$ cat src/rtl/thumb_fetch_aligner.sv
// rtl/thumb_fetch_aligner.sv - IF/ID fetch producer: 2-word fetch queue, Thumb halfword sequencing, redirect and discard.
module thumb_fetch_aligner #(
  parameter int               ADDR_W   = 32,
  parameter int               INSTR_W  = 32,
  parameter logic [ADDR_W-1:0] RESET_PC = '0
) (
  input  logic               clock,
  input  logic               reset,
  input  logic               in_ThumbState,
  input  logic               in_ChangePC,
  input  logic [ADDR_W-1:0]  in_ChangePCAddress,
  input  logic               in_MEMChangePC,
  input  logic [ADDR_W-1:0]  in_MEMChangePCAddress,
  output logic               out_FetchRequest,
  output logic [ADDR_W-1:0]  out_FetchAddress,
  input  logic               in_FetchValid,
  input  logic [INSTR_W-1:0] in_FetchData,
  input  logic               in_Stall,
  output logic               out_ValidInstruction_IFID,
  output logic [INSTR_W-1:0] out_PipelineRegister_IFID,
  output logic [ADDR_W-1:0]  out_AddressGoWithInstruction
);

  logic [INSTR_W-1:0] r_q_data [2];
  logic [ADDR_W-3:0]  r_q_addr [2];
  logic [1:0]         r_count;
  logic               r_head;
  logic               r_half;
  logic               r_thumb_q;
  logic               r_discard;
  logic               r_req;
  logic [ADDR_W-1:0]  r_fetch_ptr;
  logic [ADDR_W-1:0]  r_req_addr;

  logic               w_redirect;
  logic [ADDR_W-1:0]  w_target;
  logic               w_resp;
  logic               w_push;
  logic               w_accept;
  logic               w_pop;
  logic               w_tail;
  logic [1:0]         w_count_nxt;
  logic [ADDR_W-1:0]  w_fetch_ptr_nxt;
  logic               w_discard_nxt;
  logic               w_half_nxt;
  logic               w_req_nxt;
  logic [ADDR_W-1:0]  w_req_addr_nxt;
  logic               w_unused;

  assign w_redirect = in_ChangePC | in_MEMChangePC;
  assign w_target   = in_MEMChangePC ? in_MEMChangePCAddress : in_ChangePCAddress;
  assign w_resp     = r_req & in_FetchValid;
  assign w_push     = w_resp & ~r_discard & ~w_redirect;
  assign w_accept   = (r_count != 2'd0) & ~in_Stall;
  assign w_pop      = w_accept & (~in_ThumbState | r_half);
  assign w_tail     = r_head ^ r_count[0];
  assign w_unused   = &{1'b0, w_target[0]};

  always_comb begin
    w_count_nxt     = r_count;
    w_fetch_ptr_nxt = r_fetch_ptr;
    w_discard_nxt   = r_discard;
    w_half_nxt      = r_half;
    if (w_redirect) begin
      w_count_nxt     = 2'd0;
      w_fetch_ptr_nxt = {w_target[ADDR_W-1:2], 2'b00};
      // An in-flight request that has not returned must be thrown away when it does.
      w_discard_nxt   = r_req & ~in_FetchValid;
      w_half_nxt      = w_target[1] & in_ThumbState;
    end else begin
      w_count_nxt = r_count + 2'(w_push) - 2'(w_pop);
      if (w_push)
        w_fetch_ptr_nxt = r_fetch_ptr + ADDR_W'(4);
      if (w_resp)
        w_discard_nxt = 1'b0;
      if (in_ThumbState != r_thumb_q)
        w_half_nxt = 1'b0;
      else if (w_accept)
        w_half_nxt = in_ThumbState & ~r_half;
    end
    w_req_nxt      = (w_count_nxt != 2'd2) | w_discard_nxt;
    w_req_addr_nxt = (~r_req | in_FetchValid) ? w_fetch_ptr_nxt : r_req_addr;
  end

  always_ff @(posedge clock) begin
    if (reset) begin
      r_q_data    <= '{default: '0};
      r_q_addr    <= '{default: '0};
      r_count     <= 2'd0;
      r_head      <= 1'b0;
      r_half      <= 1'b0;
      r_thumb_q   <= 1'b0;
      r_discard   <= 1'b0;
      r_req       <= 1'b0;
      r_fetch_ptr <= RESET_PC;
      r_req_addr  <= RESET_PC;
    end else begin
      r_count     <= w_count_nxt;
      r_half      <= w_half_nxt;
      r_thumb_q   <= in_ThumbState;
      r_discard   <= w_discard_nxt;
      r_req       <= w_req_nxt;
      r_fetch_ptr <= w_fetch_ptr_nxt;
      r_req_addr  <= w_req_addr_nxt;
      if (w_redirect)
        r_head <= 1'b0;
      else if (w_pop)
        r_head <= ~r_head;
      if (w_push) begin
        r_q_data[w_tail] <= in_FetchData;
        r_q_addr[w_tail] <= r_req_addr[ADDR_W-1:2];
      end
    end
  end

  assign out_FetchRequest             = r_req;
  assign out_FetchAddress             = r_req_addr;
  assign out_ValidInstruction_IFID    = (r_count != 2'd0);
  assign out_PipelineRegister_IFID    = r_q_data[r_head];
  assign out_AddressGoWithInstruction = {r_q_addr[r_head], r_half & in_ThumbState, 1'b0};

endmodule

$ cat config.mk
export PLATFORM = ihp-sg13g2
export DESIGN_NAME = thumb_fetch_aligner
export DESIGN_NICKNAME = d
export VERILOG_FILES = /design/src/rtl/thumb_fetch_aligner.sv
export SDC_FILE = /design/constraint.sdc
export NUM_CORES = 1
export LEC_CHECK = 0
export ABC_AREA = 0
export BUFFER_PORTS_ARGS = -buffer_cell sg13g2_buf_4
export CORE_ASPECT_RATIO = 0.7
export CORE_MARGIN = 35
export CORE_UTILIZATION = 35
export CTS_BUF_LIST = sg13g2_buf_2
export DETAILED_ROUTE_END_ITERATION = 10
export PLACE_DENSITY_LB_ADDON = 0.15
export SLEW_MARGIN = 0
export SYNTH_ARGS = -nofsm -noshare
export SYNTH_HDL_FRONTEND = slang
export SYNTH_SLANG_ARGS = --single-unit
$ cat constraint.sdc
create_clock -name clock -period 1.7 [get_ports clock]
set_input_delay 0.255 -clock clock [delete_from_list [all_inputs] [get_ports clock]]
set_output_delay 0.255 -clock clock [all_outputs]
set_load 0.005 [all_outputs]
# After elaboration in Yosys (flattened, before gate mapping)

Index checks and enable logic that the tools add are counted.

Input bits: 103
RAM bits: 0
Logic and storage cells: 69
Bits in read-only memories: 0
Bits in latches: 0
Flip-flop bits (word level): 195
Output and inout port bits: 98
Memories kept: 0

Bitwise gates (word level): 24
Shift-type cells: 0
Magnitude comparators: 3
Reduce and logical (&&, ||, !) cells: 4
Muxes and demuxes: 21
Eq/ne operators: 2
Multiply operators: 0
Add/subtract/negate cells: 3
Divide/modulo/power cells: 0

Operators by type and width:

| cell                                                                         | number |
|---|---|
| 32-bit 2-to-1 mux                                                            | 7 |
| 30-bit 2-to-1 mux                                                            | 4 |
| 64-bit bitwise mux                                                           | 1 |
| 60-bit bitwise mux                                                           | 1 |
| 32-bit by 3-bit adder with 32-bit output, second input constant              | 1 |
| 32-bit demux with 1-bit select                                               | 1 |
| 30-bit demux with 1-bit select                                               | 1 |
| 1-bit bitwise AND                                                            | 9 |
| 1-bit inverter                                                               | 8 |
| 1-bit 2-to-1 mux                                                             | 5 |
| 2-bit greater-or-equal comparator, second input constant                     | 2 |
| 1-bit inverter with 2-bit output                                             | 2 |
| 1-bit OR                                                                     | 4 |
| 3-bit nonzero test                                                           | 1 |
| 2-bit by 1-bit adder with 2-bit output                                       | 1 |
| 2-bit by 1-bit less-than comparator with 1-bit output, second input constant | 1 |
| 2-bit 2-to-1 mux                                                             | 1 |
| 2-bit != test, second input constant                                         | 1 |
| 2-bit nonzero test                                                           | 1 |
| 2-bit OR reduction                                                           | 1 |
| 2-bit by 1-bit subtractor with 2-bit output                                  | 1 |
| 1-bit logical AND                                                            | 1 |
| 1-bit != test                                                                | 1 |
| 1-bit bitwise XOR                                                            | 1 |

# Longest topological paths before layout

Depth in word-level cells: 8
Depth in mapped cells: 9
Depth with buffers taken out: 5

# Worst setup path after synthesis

Ideal clock, no wire load.

Path type: input to register
From: input port in_FetchValid
To: register r_fetch_ptr[30]
Required time: 1.575 ns
Path slack: 0.394 ns
Buffers on the path: 2
Cell stages on the path: 7
Data arrival time: 1.181 ns
Setup time: 0.125 ns
Path through: nand3b_1 buf_4 nor4_2 buf_8 nand3_1 mux2_2 a21oi_2

Longest elaborated chain between the ends: 5

Ends and longest elaborated chain:

| item                            | RTL line | text |
|---|---|---|
| from (decl)                     | 16       | `input logic in_FetchValid,` |
| 1-bit bitwise AND               | 52       | `assign w_resp = r_req & in_FetchValid;` |
| 1-bit bitwise AND (2 in series) | 53       | `assign w_push = w_resp & ~r_discard & ~w_redirect;` |
| 32-bit 2-to-1 mux               | 72       | `if (w_push)` |
| 32-bit 2-to-1 mux               | 64       | `if (w_redirect) begin` |
| to (signal assigned)            | 103      | `r_fetch_ptr <= w_fetch_ptr_nxt;` |
| to (decl)                       | 32       | `logic [ADDR_W-1:0] r_fetch_ptr;` |

Every way passes these cells.
A chain may end at the register's enable or synchronous reset.

# Final worst setup path

From: register r_head
To: output port out_PipelineRegister_IFID[30]

Longest elaborated chain between the ends: 4

Ends and longest elaborated chain:

| item                                                   | RTL line | text |
|---|---|---|
| from (decl)                                            | 27       | `logic r_head;` |
| from (signal assigned)                                 | 108      | `r_head <= ~r_head;` |
| 1-bit inverter with 2-bit output (implied by the code) | 119      | `assign out_PipelineRegister_IFID = r_q_data[r_head];` |
| 32-bit 2-to-1 mux (implied by the code) (3 in series)  | 119      |  |
| to (decl)                                              | 20       | `output logic [INSTR_W-1:0] out_PipelineRegister_IFID,` |

Every way passes these cells. The select of a mux whose other input is x is not followed.

==> impl_metrics.json <==
{
  "cts.reportedPaths.clkPinSlew_ps": 70,
  "num_vias": 8930,
  "clkPwrFrac": 0.187,
  "cts.sinks": 195,
  "slew_headroom": 0.8665,
  "cts_buffers": 49,
  "drv_slew": 0,
  "regArea_sq_um": 9555,
  "grtUsageTotal": 0.06963,
  "seq_area_frac_synth": 0.5256,
  "status": "finished with violations",
  "drtAntennaViolNets": 0,
  "drv_fanout": 1,
  "finalCriticalPeriod_ps": 1524,
  "die_x_microns": 342.4,
  "path_common_cell": "buf_4",
  "routabilityCongestion": 0.5248,
  "whs_path_depth": 4,
  "ios": 201,
  "root_buffer": "buf_2",
  "cts_max_path_buffers": 3,
  "seq_power_share": 0.723,
  "final_common_cell": "nand2_1",
  "cts_tree": "done",
  "synth_top_area_share": 0.5256,
  "port_buffers": 197,
  "avgViaCountPerCell": 5.373,
  "netlist_instances": 1116,
  "swShare": 0.1768,
  "crit_fanout": 8,
  "cpMaxStageDelayCell": "dfrbpq_2",
  "wl_per_cell_microns": 28.91,
  "clk_latency_ps": 460,
  "drc_errors": 0,
  "syn2layout_area_growth_pct": 33.36,
  "mostFrequentLayoutCells": "nand2_1, buf_4, tiehi",
  "p_switching_mw": 1.563,
  "syn_area_sq_um": 18180,
  "ys_ff_latch": 195,
  "drt-initial-drc-count": 415,
  "start_kind": "register",
  "synthTopCellsByArea": "dfrbpq_1, nand2_1, a21oi_1",
  "fmax_mhz": 656.1,
  "finalHoldViolations": 0,
  "finalSetupViolCount": 0,
  "worstHoldStart": "in_Stall",
  "hpwl_microns": 39310,
  "firstDrtPassIters": 5,
  "core_sq_um": 50410,
  "p_leak_nw": 1751,
  "worstPathRequired_ps": 1440,
  "antenna_found_initial": 1,
  "rr_endpoint": "r_q_data[54]$_SDFFE_PP0P_",
  "worstMarginPinSlew_ps": 334.7,
  "grt_pass1_vias": 9567,
  "finalWirelength_microns": 48060,
  "whs_ps": 74.68,
  "end_kind": "primary output",
  "cp_num_buf_inv": 3,
  "path_cells": "buf_4 > buf_4 > mux2_1 > buf_4",
  "layout-drive-gt1-share": 0.1817,
  "antenna_cells": 0,
  "synth.distinct_cells": 35,
  "die-area_sq_um": 89250,
  "start_util": 0.3606,
  "violations": "fanout limit",
  "pwr-share-comb": 0.089,
  "worstHoldEndpoint": "r_head$_SDFFE_PP0P_",
  "taps": 0,
  "final_cells": 1662,
  "r2r_setup_slack_ps": 190,
  "worstRegToRegCells": 9,
  "synth_largest_area_cell": "dfrbpq_1",
  "dieHeight_microns": 260.7,
  "syn_area_per_cell_sq_um": 16.29,
  "max-cap-violations": 0,
  "tns_ps": 0,
  "nets": 1764,
  "dp.cells": 1568,
  "multi_input_area_sq_um": 7744,
  "p_per_area_nw_per_um2": 364.5,
  "yosysWarnings": 1,
  "skew_ps": 21.20,
  "critPathKind": "reg2out",
  "p_int_mw": 7.272,
  "r2r_start": "out_FetchRequest$_SDFF_PP0_",
  "synthFlopType": "dfrbpq_1",
  "peakVddDrop_uv": 9631,
  "grt-ovfl-total": 0,
  "hold_class": "in2reg",
  "grt_start_max_net_pins": 17,
  "grt_pass1_wl_microns": 71250,
  "cts_max_level": 5,
  "rows": 49,
  "cpPeakStageDelay_ps": 250,
  "period_share": 0.8966,
  "crit_family": "buffers and inverters",
  "cp.arrival_ps": 1270,
  "grt_setup_unrepaired": "no",
  "fill_cells": 3031
}
-- power groups by stage --
stage / registers [mW] / logic, mW / clock network (mW)
after floorplan: 6.48 / 0.325 / 0
after global placement: 6.52 / 0.727 / 0
after detailed placement: 6.53 / 0.731 / 0
after CTS: 6.39 / 0.791 / 1.71
after global routing: 6.39 / 0.877 / 1.87
final: 6.39 / 0.788 / 1.66
-- area by class of cell --
cell class              count  share of cell area
clock buffers              49             0.01834
multi-input cells         802              0.3195
tie cells                 196             0.05868
clock inverters             3           0.0006737
flip-flops and latches    195              0.3942
inverters                  25            0.005614
repair buffers            392              0.2031
-- worst max-delay path by stage --
stage                   startpoint                              end  cells past startpoint
2_1_floorplan        in_FetchValid       r_fetch_ptr[30]$_SDFF_PP0_                      7
3_3_place_gp         in_FetchValid       r_fetch_ptr[30]$_SDFF_PP0_                      7
3_5_place_dp         in_FetchValid       r_fetch_ptr[27]$_SDFF_PP0_                      7
4_1_cts        r_head$_SDFFE_PP0P_     out_PipelineRegister_IFID[9]                      4
5_1_grt        r_head$_SDFFE_PP0P_  out_AddressGoWithInstruction[3]                      4
6_report       r_head$_SDFFE_PP0P_    out_PipelineRegister_IFID[30]                      4
-- metal layers --
metal | GRT usage | vias to the layer above | wire (microns)
Metal1 | - | 4822 | -
Metal2 | 0.1564 | 4006 | 24320
Metal3 | 0.1247 | 100 | 22970
Metal4 | 0 | 2 | 742
Metal5 | 0 | - | 20
-- synthesized netlist by cell type (5+ instances only) --
cell type  number
a21oi_1       168
nand2_1       281
o21ai_1        47
dfrbpq_1      195
and4_1          6
buf_2          17
inv_1          25
or4_1           5
nor4_1          6
and3_1          6
nor2b_1         8
nand3_1        26
and2_1         28
nand2b_1       11
buf_1          72
xnor2_1         9
a22oi_1        20
a221oi_1        7
nand4_1        12
mux2_1         74
nor3_1         26
nor2_1         37
-- per-stage QoR --
step                      utilization  area, sq um  power (mW)  setup WS (ps)
final                          0.4809        24240       8.837          175.8
after global routing           0.4809        24240       9.140          11.43
after CTS                      0.4790        24140       8.886          6.572
after detailed placement       0.4577        23070       7.256          112.1
after global placement         0.4577        23070       7.251          127.8
after floorplan                     -        19580       6.801          394.1
-- cell families (layout without fill, tap and decap cells) --
family | count (synthesis) | in the layout | share of synthesized area
and+or+nand+nor | 466 | 466 | 0.2112
other | 2 | 196 | 0.0007986
AOI/OAI and AO/OA | 248 | 248 | 0.1294
xor gates and xnor gates | 13 | 13 | 0.01038
buffers and inverters | 117 | 469 | 0.04762
muxes | 75 | 75 | 0.07497
DFF | 195 | 195 | 0.5256
-- timing repair --
item | CTS | global route
endpoints found under the hold margin | 70 | 2
setup buffers | 0 | 3
setup endpoints to repair | 33 | 35
hold buffers | 37 | 2
pin swaps | 0 | 1
gates resized for setup | 5 | 7
cloned | 0 | 0
-- registers in the layout, summed over array words and instances, names as in the netlist --
signal and count:
r_count 2, r_q_addr 60, r_q_data 64, r_half 1, r_discard 1, r_fetch_ptr 32, out_FetchAddress 32, out_FetchRequest 1
r_thumb_q 1, r_head 1
-- worst reg2reg max path: cells and delay by family, from the launching register on --
kind	cells	stage delay, ps
AO/OA/AOI/OAI	1	60
buffers and inverters	4	580
AND/OR/NAND/NOR	4	570
flip-flops	1	200
(Power assumes the default switching activity.)
